### src/rtl/alu_writeback.sv
// ALU result writeback stage: 2-entry FIFO toward the register file, status flags and drop counter.
// Optional build macro FLAG_FORWARD_EN forwards newly set flags combinationally.
module alu_writeback #(
    parameter int unsigned DATA_W = 32,
    parameter int unsigned ADDR_W = 4
) (
    input  logic              clk,
    input  logic              rst,
    input  logic              in_valid,
    output logic              in_ready,
    input  logic [DATA_W:0]   result,
    input  logic [3:0]        flg_in,
    input  logic              s_in,
    input  logic              cond_pass,
    input  logic [ADDR_W-1:0] rd_addr,
    output logic              wb_valid,
    input  logic              wb_ready,
    output logic [ADDR_W-1:0] wb_addr,
    output logic [DATA_W-1:0] wb_data,
    output logic [3:0]        flags,
    output logic [7:0]        drop_cnt
);

    logic [ADDR_W-1:0] r_addr [2];
    logic [DATA_W-1:0] r_data [2];
    logic              r_wr_ptr;
    logic              r_rd_ptr;
    logic [1:0]        r_count;
    logic              r_in_ready;
    logic [3:0]        r_flags;
    logic [7:0]        r_drop_cnt;

    logic       w_accept;
    logic       w_push;
    logic       w_pop;
    logic       w_drop;
    logic       w_set_flags;
    logic       w_wb_valid;
    logic [1:0] w_count_d;
    logic       w_unused_carry;

    // Carry-out is not part of the register-file write.
    assign w_unused_carry = result[DATA_W];

    assign w_wb_valid  = (r_count != 2'd0);
    assign w_accept    = in_valid && r_in_ready;
    assign w_push      = w_accept && cond_pass;
    assign w_drop      = w_accept && !cond_pass;
    assign w_set_flags = w_push && s_in;
    assign w_pop       = w_wb_valid && wb_ready;

    always_comb begin
        w_count_d = r_count;
        if (w_push && !w_pop) begin
            w_count_d = r_count + 2'd1;
        end else if (!w_push && w_pop) begin
            w_count_d = r_count - 2'd1;
        end
    end

    // in_ready is a register so it never depends combinationally on wb_ready,
    // and it stays low for the reset cycle.
    always_ff @(posedge clk) begin
        if (rst) begin
            r_count    <= 2'd0;
            r_wr_ptr   <= 1'b0;
            r_rd_ptr   <= 1'b0;
            r_in_ready <= 1'b0;
            r_flags    <= 4'b0000;
            r_drop_cnt <= 8'd0;
        end else begin
            r_count    <= w_count_d;
            r_in_ready <= (w_count_d < 2'd2);
            if (w_push) begin
                r_wr_ptr <= ~r_wr_ptr;
            end
            if (w_pop) begin
                r_rd_ptr <= ~r_rd_ptr;
            end
            if (w_set_flags) begin
                r_flags <= flg_in;
            end
            if (w_drop && (r_drop_cnt != 8'hFF)) begin
                r_drop_cnt <= r_drop_cnt + 8'd1;
            end
        end
    end

    always_ff @(posedge clk) begin
        if (!rst && w_push) begin
            r_addr[r_wr_ptr] <= rd_addr;
            r_data[r_wr_ptr] <= result[DATA_W-1:0];
        end
    end

    assign in_ready = r_in_ready;
    assign wb_valid = w_wb_valid;
    assign wb_addr  = w_wb_valid ? r_addr[r_rd_ptr] : '0;
    assign wb_data  = w_wb_valid ? r_data[r_rd_ptr] : '0;
    assign drop_cnt = r_drop_cnt;

`ifdef FLAG_FORWARD_EN
    assign flags = w_set_flags ? flg_in : r_flags;
`else
    assign flags = r_flags;
`endif

endmodule

### config.mk
export PLATFORM = ihp-sg13g2
export DESIGN_NAME = alu_writeback
export DESIGN_NICKNAME = d
export VERILOG_FILES = /design/src/rtl/alu_writeback.sv
export SDC_FILE = /design/constraint.sdc
export NUM_CORES = 1
export LEC_CHECK = 0
export BUFFER_PORTS_ARGS = -buffer_cell sg13g2_buf_2
export CAP_MARGIN = 20
export CORE_UTILIZATION = 50
export CTS_CLUSTER_DIAMETER = 40
export DETAILED_ROUTE_END_ITERATION = 6
export PLACE_DENSITY = 0.76
export SLEW_MARGIN = 20
export SYNTH_ARGS = -nofsm -noshare
export SYNTH_HDL_FRONTEND = slang
export SYNTH_SLANG_ARGS = --single-unit
### constraint.sdc
create_clock -name clk -period 2.7 [get_ports clk]
set_input_delay 0 -clock clk [delete_from_list [all_inputs] [get_ports clk]]
set_output_delay 0 -clock clk [all_outputs]
set_load 0.02 [all_outputs]
==> results.yml, run 1 <==
yosys:
  synth_area_leaders: "dfrbpq_1 (58%), mux2_1 (19%), a21oi_1 (5.3%), nand2b_1 (4.4%), nand2_1 (3.8%)"
  synth_top_area_share_pct: 58.1
  ys_seq_area_share_pct: 58.1
  yosys.area.top_type: "dfrbpq_1"
  yosysUniqueCellTypes: 27
  netlist_instances: 360
  synth_area_um2: 7600
  avgSynthCellArea_um2: 21.1
  synth-seq-cells: 90
  yosysWarningCount: 1
routing:
  vias: 3040
  post-route-drc-count: 0
  post_drt_wl_per_cell_um: 21.8
  ant_nets: 0
  drt_iter0_markers: 93
  dr.pass1.iters: 4
  wl_um: 13400
  vias_per_cell: 4.94
critical_path:
  worstPathRequired_ps: 2920
  crit_fanout: 8
  path_buf_inv: 2
  arrival_ps: 1820
  end_kind: "flip-flop"
  crit_start: "in_ready"
  cp_num_cells: 5
  regToRegSetupSlack_ps: 1100
  slowest_delay_ps: 280
  cp_slowest_cell: "nand3_1"
  r2r_end: "r_data[0][6]"
  critPathKind: "flip-flop to flip-flop"
  endpoint: "r_data[0][6]"
  start_kind: "flip-flop"
  cpLargestDelayFamily: "simple AND/OR/NAND/NOR gates"
  crit_chain: "nand3_1, nor3_2, buf_1, buf_1, mux2_1"
  reg2reg_depth: 5
  crit_top_cell: "buf_1"
  worstReg2RegStart: "in_ready"
sta:
  setup_viol: 0
  rsz0062_at_grt: "false"
  finalSetupTns_ps: 0
  slew_headroom_pct: 88.2
  clock_skew_ps: 1.74
  drv_fanout: 1
  hold_viol: 0
  fin_crit_sh_pct: 59.4
  min_period_ps: 1600
  tightest_slew_ps: 296
  max_freq_mhz: 624
  drv_slew: 0
floorplan:
  io_pins: 97
  die_h_um: 158
  die_x_um: 158
  die-area_um2: 25000
  start_util_pct: 51.1
  rows: 32
  coreArea_um2: 14900
  num_tap_cells: 0
clock_network:
  numCtsBuffers: 17
  insertion_delay_ps: 330
  cts_tree: "built"
  cts_repair_resize_count: 0
  htreeDepth: 4
  cts.reportedPaths.clkPinSlew_ps: 40
  clk_root_buffer_cell: "buf_4"
  postCtsSetupBuffers: 0
  clockBufferDepth: 2
  clock-sinks: 90
pwr:
  power_density_nw_per_um2: 321
  ir_drop_uv: 5170
  cellLeakagePower_nw: 370
finish:
  final_common_cell: "buf_2"
  syn2layout_area_growth_pct: 33.5
  fin_cells: 615
  fill_cells: 663
  layout-drive-gt1-share_pct: 18.9
  nNetsFinal: 658
  final_util_pct: 68.2
  mostFrequentLayoutCells: "buf_2 (95), dfrbpq_1 (90), tiehi (90)"
  n_antenna_cell: 0
global_route:
  grt_pass1_vias: 3364
  grt_max_degree: 17
  grt_pass1_wl_um: 21500
  overflow: 0
  grt_use_total_pct: 7.61
  antenna_found_initial: 0
run_status:
  violations: "max-fanout violations"
  outcome: "finished, violations left"
placement:
  portBuffers: 95
  dp_hpwl_um: 9940
  dp.cells: 550
  gp_routability_congestion: 0.488
job:
  drv_cap: 0
worst_hold_path:
  hold_path_class: "primary input to flip-flop"
## power by group
group	switching, mW	internal, mW
Combinational	0.120	0.195
Clock	0.329	0.453
Sequential	0.0708	2.08
Total	0.520	2.73
## cells in the mapped netlist
| cell type | count |
|---|---|
| inv_1 | 6 |
| nor2b_1 | 5 |
| and2_1 | 4 |
| nand3_1 | 5 |
| xor2_1 | 1 |
| nand2b_1 | 37 |
| or3_2 | 1 |
| mux2_1 | 78 |
| nor4_1 | 1 |
| and4_1 | 1 |
| dfrbpq_1 | 90 |
| nand4_1 | 1 |
| a21oi_1 | 44 |
| buf_2 | 1 |
| o21ai_1 | 3 |
| tiehi | 1 |
| xnor2_1 | 2 |
| nand2_1 | 40 |
| buf_4 | 2 |
| nand3b_1 | 1 |
| buf_1 | 13 |
| and3_1 | 1 |
| buf_8 | 6 |
| nor3_2 | 3 |
| nor3_1 | 4 |
| a221oi_1 | 1 |
| nor2_1 | 8 |
## worst min-delay path by stage
stage	startpoint	endpoint	slack, ps	cells past startpoint
floorplan	rd_addr[0]	r_addr[0][0]	130	1
global placement	rst	drop_cnt[0]	200	2
detailed placement	rd_addr[1]	r_addr[1][1]	200	2
CTS	in_valid	r_count[0]	10	4
global route	in_valid	r_count[0]	30	4
finish	in_valid	r_wr_ptr	30	4
## sequential cells by signal, indices dropped and copies added, names as in the netlist, named ones only
register	cells
r_wr_ptr	1
drop_cnt	8
r_rd_ptr	1
in_ready	1
r_data	64
r_count	2
flags	4
r_addr	8
## routing by layer
layer,vias up,routed length [µm],GRT usage [%]
Metal1,1714,-,-
Metal2,1314,7990,20.7
Metal3,12,5350,10.9
Metal4,0,93,0
Metal5,-,0,0
## kinds of logic (layout without fill, tap and decap cells)
family,after synthesis,after routing,share of synthesized area (%)
other,1,90,0.0956
AND/OR/NAND/NOR,112,112,12.8
multiplexers,78,78,18.6
flip-flops,90,90,58.1
buffers and inverters,28,194,4.04
AO/OA/AOI/OAI,48,48,5.81
XOR/XNOR,3,3,0.573
## repair_timing
item	CTS	global route
endpoints found under the hold margin	85	0
setup endpoints to repair	0	0
hold buffers	42	0
## final cells by class
class,count,area (µm²),area share (%)
Sequential cell,90,4410,43.5
Multi-Input combinational cell,241,2870,28.3
Timing Repair Buffer,165,1750,17.3
Tie cell,90,653,6.44
Clock buffer,17,392,3.86
Clock inverter,6,32.7,0.322
Inverter,6,32.7,0.322
## stage by stage
| stage | hold slack [ps] | cell area [µm²] | power, mW | worst slack [ps] |
|---|---|---|---|---|
| 6_report | 29.2 | 10100 | 3.25 | 1100 |
| 5_1_grt | 27.4 | 10100 | 3.38 | 920 |
| 2_1_floorplan | 129 | 8240 | 2.36 | 1670 |
| 4_1_cts | 13.6 | 10100 | 3.28 | 1060 |
| 3_3_place_gp | 196 | 9030 | 2.43 | 1090 |
| 3_5_place_dp | 199 | 9030 | 2.45 | 1070 |
## worst min-delay path, cell delays in order
cell and delay (ps):
buf_2 70, nand3_1 130, xnor2_1 110, nor2_1 30
No activity file was read; power rests on OpenSTA's default activity.
==> run 2, diff against run 1 <==
Settings changed: ABC_AREA set to 1.
Clock period 2.7 ns to 1.65 ns, I/O delays scaled along.
==> run 2 against run 1 <==
Net effect: the flow still finishes with violations (max-fanout violations); worst setup slack worse by 880 ps; utilization up 2.1 points; register-to-register slack worse by 860 ps; clock power up 63%; count of clock-buffer cells in the layout unchanged; critical path depth up 2; synthesized cell count up 37%; die area barely moved; via count is 27% higher; clock skew about the same; power up 120%; global-route usage rose by 0.97 points; critical endpoint is now wb_data[25]; largest cell class unchanged.
==> results.yml, run 2 <==
run_status:
  outcome: "finished, violations left"
  violations: "max-fanout violations"
pwr:
  swShare_pct: 25.6
  ir_drop_uv: 14300
  pwr-share-seq_pct: 57.9
  p_switching_mw: 1.81
  power_mw: 7.09
  combPwrFrac_pct: 24.0
  cellLeakagePower_nw: 339
  power_density_nw_per_um2: 678
  p_clk_share_pct: 18.1
  intPower_mw: 5.27
yosys:
  synth_compound_area_share_pct: 19.6
  synth_xor_xnor_area_share_pct: 1.15
  avgSynthCellArea_um2: 15.4
  synth_common_cells: "o21ai_1 (114), dfrbpq_1 (90), nand2_1 (86)"
  netlist_instances: 492
  yosys.area_share.simple_pct: 11.7
  yosys.area.top_type: "dfrbpq_1"
  synth_top_flop_cell: "dfrbpq_1"
  synthMuxAreaShare_pct: 0
  yosysUniqueCellTypes: 20
  ys_seq_area_share_pct: 58.0
  synth_area_leaders: "dfrbpq_1 (58%), o21ai_1 (14%), nand2_1 (8.2%), inv_1 (6.1%), a21oi_1 (6.0%)"
  synth-seq-cells: 90
  yosysWarningCount: 1
  synth_comb_area_leader: "compound AO/OA/AOI/OAI gates"
  synth_top_area_share_pct: 58.0
  synth_area_um2: 7600
  synth.most_common_cell: "o21ai_1"
routing:
  post_drt_wl_per_cell_um: 19.9
  drt_iter0_markers: 211
  vias_per_cell: 5.04
  wl_um: 15200
  dr.pass1.iters: 4
  post-route-drc-count: 0
  vias: 3861
  ant_nets: 0
sta:
  fin_crit_sh_pct: 87.0
  clock_skew_ps: 2.06
  rsz0062_at_grt: "false"
  slew_headroom_pct: 83.0
  min_period_ps: 1440
  whs_ps: 199
  finalSetupTns_ps: 0
  drv_fanout: 1
  drv_slew: 0
  setup_viol: 0
  tightest_slew_ps: 426
  max_freq_mhz: 696
  hold_viol: 0
  fin_ws_ps: 214
finish:
  mostFrequentLayoutCells: "o21ai_1 (114), buf_2 (102), inv_1 (91)"
  nNetsFinal: 809
  stdcell_area_um2: 10500
  largest_reg_flops: 64
  n_antenna_cell: 0
  fill_cells: 731
  largest_register: "r_data"
  layout-drive-gt1-share_pct: 16.2
  final_common_cell: "o21ai_1"
  syn2layout_area_growth_pct: 37.6
placement:
  place_worst_setup_slack_ps: 292
  gp_routability_congestion: 0.516
  portBuffers: 95
  postPlaceCellArea_um2: 9230
  dp_hpwl_um: 11100
global_route:
  overflow: 0
  grt_max_degree: 17
  grt_pass1_vias: 4028
  grt_pass1_wl_um: 24600
  antenna_found_initial: 0
  grt_use_total_pct: 8.59
clock_network:
  cts.reportedPaths.clkPinSlew_ps: 30
  clk_root_buffer_cell: "buf_4"
  clockBufferDepth: 2
  clock-sinks: 90
  htreeDepth: 4
  insertion_delay_ps: 330
  cts_tree: "built"
  numCtsBuffers: 17
critical_path:
  critPathKind: "flip-flop to output port"
  crit_fanout: 8
  worstPathRequired_ps: 1650
  arrival_ps: 1440
  reg2reg_depth: 6
  worstReg2RegStart: "drop_cnt[2]"
  regToRegSetupSlack_ps: 240
  crit_start: "r_count[0]"
  start_kind: "flip-flop"
  r2r_end: "drop_cnt[3]"
  end_kind: "output port"
floorplan:
  start_util_pct: 51.1
  die-area_um2: 25100
  num_tap_cells: 0
  die_h_um: 158
  coreArea_um2: 14900
  rows: 32
  io_pins: 97
  die_x_um: 158
worst_hold_path:
  min-delay-start: "rst"
  hold_path_class: "primary input to flip-flop"
  min_path_cells: 3
  holdPathEnd: "r_rd_ptr"
job:
  drv_cap: 0
run 2: cell count changes in the layout (fill, tap and decap cells not counted), sizes merged, moves of 6 or more:
| cell | delta |
|---|---|
| a21oi | +6 |
| buf | +21 |
| dlygate4sd3 | +7 |
| inv | +79 |
| mux2 | -78 |
| nand2 | +47 |
| nand2b | -34 |
| nor3 | -6 |
| o21ai | +111 |
run 2: cells by family (layout without fill, tap and decap cells):
group,count (synthesis),in the layout
AND/OR/NAND/NOR,115,115
buffers and inverters,116,301
flip-flops,90,90
XOR/XNOR,6,6
other,1,90
AO/OA/AOI/OAI,164,164
run 2: critical path, cell delays in order (launching register included):
cell      delay [ps]
dfrbpq_1         220
nand2b_1         120
buf_2            140
buf_2            160
buf_1            190
o21ai_1           70
a21oi_1           80
buf_2            120
run 2: stage by stage:
step,util (%),cells
finish,70.3,766
global route,70.3,766
CTS,70.3,766
detailed placement,62.1,694
global placement,62.1,694
floorplan,-,581
run 2: power groups by stage:
stage / combinational [mW] / sequential [mW] / clock, mW
after CTS: 1.70 / 4.10 / 1.32
final: 1.70 / 4.10 / 1.28
after global routing: 1.91 / 4.15 / 1.40
after detailed placement: 1.60 / 4.13 / 0
after floorplan: 1.02 / 4.06 / 0
after global placement: 1.55 / 4.10 / 0
run 2: repair_timing:
| item | in CTS | in global routing |
|---|---|---|
| setup buffers | 0 | 0 |
| gates resized for setup | 0 | 2 |
| hold buffers | 49 | 0 |
| setup endpoints to repair | 0 | 8 |
| hold endpoints to repair | 81 | 0 |
run 2: worst max-delay path by stage:
stage                     slack (ps)     endpoint
final                            210  wb_data[25]
after global routing              80  wb_data[25]
after CTS                         60  wb_data[23]
after detailed placement         290  drop_cnt[3]
after global placement           370  drop_cnt[0]
after floorplan                  600  drop_cnt[0]
run 2: cell type report:
| class | count | area, µm² | share of cell area [%] |
|---|---|---|---|
| clock buffer | 17 | 392 | 3.75 |
| tie | 90 | 653 | 6.25 |
| multi-input combinational | 285 | 2460 | 23.5 |
| inverter | 85 | 463 | 4.42 |
| sequential | 90 | 4410 | 42.2 |
| clock inverter | 6 | 32.7 | 0.312 |
| timing repair buffer | 193 | 2040 | 19.6 |
run 2: layer usage:
| layer | wire, µm | vias up | global-route usage (%) |
|---|---|---|---|
| Metal2 | 8910 | 1705 | 23.4 |
| Metal4 | 291 | 0 | 0 |
| Metal3 | 6050 | 63 | 12.2 |
| Metal1 | - | 2093 | - |
| Metal5 | 0 | - | 0 |
==> run 3, diff against run 2 <==
Settings changed: CORE_UTILIZATION 50 to 59, PLACE_DENSITY 0.76 to 0.87.
Clock period 1.65 ns to 1.8 ns, I/O delays scaled along.
==> run 3 against run 2 <==
Net effect: the run still ends with max-fanout violations unresolved; utilization is 14 points higher; critical endpoint is now wb_data[5]; combinational power shrank 8%; clock power fell by 9%; cell area is 0.52% lower; final cell count fell by 0.52%; highest routed layer is now Metal5; largest power group unchanged; sequential share of layout area is 0.22 points higher; power is 8.4% lower.
==> results.yml, run 3 (synthesis gave the netlist of run 2 again) <==
global_route:
  antenna_found_initial: 0
  grt_pass1_wl_um: 25800
  grt_pass1_vias: 4037
  grt_max_degree: 17
  overflow: 0
  grt_use_total_pct: 10.3
floorplan:
  start_util_pct: 61.5
  rows: 29
  io_pins: 97
  die_h_um: 149
  die_x_um: 149
  num_tap_cells: 0
  coreArea_um2: 12400
  die-area_um2: 22100
sta:
  tightest_slew_ps: 336
  slew_headroom_pct: 86.6
  max_freq_mhz: 672
  hold_viol: 0
  clock_skew_ps: 5.10
  rsz0062_at_grt: "false"
  drv_slew: 0
  fin_crit_sh_pct: 82.7
  whs_ps: 217
  setup_viol: 0
  drv_fanout: 1
  finalSetupTns_ps: 0
  min_period_ps: 1490
pwr:
  swShare_pct: 25.8
  p_switching_mw: 1.68
  ir_drop_uv: 11000
  power_density_nw_per_um2: 624
  p_clk_share_pct: 18.0
  combPwrFrac_pct: 24.1
  intPower_mw: 4.82
  pwr-share-seq_pct: 57.9
  cellLeakagePower_nw: 204
critical_path:
  endpoint: "wb_data[5]"
  critPathKind: "flip-flop to output port"
  crit_start: "r_count[0]"
  end_kind: "output port"
  reg2reg_depth: 5
  worstPathRequired_ps: 1800
  r2r_end: "flags[2]"
  arrival_ps: 1490
  regToRegSetupSlack_ps: 330
  worstReg2RegStart: "in_ready"
  start_kind: "flip-flop"
  crit_fanout: 8
routing:
  wl_um: 16100
  post_drt_wl_per_cell_um: 21.1
  vias: 3991
  drt_iter0_markers: 286
  vias_per_cell: 5.24
  ant_nets: 0
  post-route-drc-count: 0
  dr.pass1.iters: 4
clock_network:
  clockBufferDepth: 2
  clk_root_buffer_cell: "buf_4"
  cts.reportedPaths.clkPinSlew_ps: 30
  numCtsBuffers: 17
  clock-sinks: 90
  insertion_delay_ps: 340
  postCtsSetupBuffers: 0
  htreeDepth: 4
  cts_tree: "built"
job:
  drv_cap: 0
finish:
  largest_register: "r_data"
  final_util_pct: 84.1
  nNetsFinal: 805
  final_common_cell: "o21ai_1"
  layout-drive-gt1-share_pct: 15.2
  syn2layout_area_growth_pct: 36.9
  n_antenna_cell: 0
  largest_reg_flops: 64
  mostFrequentLayoutCells: "o21ai_1 (114), buf_2 (96), inv_1 (91)"
  stdcell_area_um2: 10400
worst_hold_path:
  min_path_cells: 3
  hold_path_class: "primary input to flip-flop"
run_status:
  violations: "max-fanout violations"
  outcome: "finished, violations left"
placement:
  portBuffers: 95
  dp_hpwl_um: 11200
  gp_routability_congestion: 0.528
  postPlaceCellArea_um2: 9180
## run 3: worst min-delay path by stage
stage               startpoint  slack (ps)      endpoint
floorplan           rd_addr[0]         120  r_addr[1][0]
CTS                        rst         170     flip-flop
global route               rst         180     flip-flop
detailed placement         rst         170      r_rd_ptr
finish                     rst         220     flip-flop
global placement           rst         160      r_rd_ptr
## run 3: cell type report
cell class | instances | area [µm²]
Sequential cell | 90 | 4410
Multi-Input combinational cell | 285 | 2460
Timing Repair Buffer | 189 | 1990
Fill cell | 454 | 1960
Tie cell | 90 | 653
Inverter | 85 | 463
Clock buffer | 17 | 392
Clock inverter | 6 | 32.7
## run 3: power groups by stage
stage,combinational (mW),sequential (mW),clock [mW]
final,1.56,3.76,1.17
after floorplan,0.933,3.72,0
after CTS,1.55,3.76,1.20
after detailed placement,1.46,3.79,0
after global placement,1.40,3.75,0
after global routing,1.74,3.80,1.27
## run 3: per-stage QoR
stage / power, mW / instances / setup slack [ps]
2_1_floorplan: 4.65 / 581 / 749
3_3_place_gp: 5.16 / 690 / 551
3_5_place_dp: 5.25 / 690 / 505
4_1_cts: 6.51 / 762 / 276
5_1_grt: 6.82 / 762 / 153
6_report: 6.49 / 762 / 311
## run 3: worst max-delay path: stages, from the launching register on
cell      delay (ps)
dfrbpq_1         230
nand2b_1         160
buf_1            220
buf_1            220
o21ai_1          110
a21oi_1          100
buf_2            120
## run 3: timing repair
item	in CTS	in global routing
hold buffers	49	0
resized for setup	0	0
endpoints found under the hold margin	85	0
## run 3: per-layer routing
layer / vias to the layer above / track usage [%] / wire [µm]
Metal5: - / 0 / 21
Metal4: 2 / 0.146 / 626
Metal3: 118 / 14.0 / 6220
Metal2: 1779 / 28.8 / 9210
Metal1: 2092 / - / -
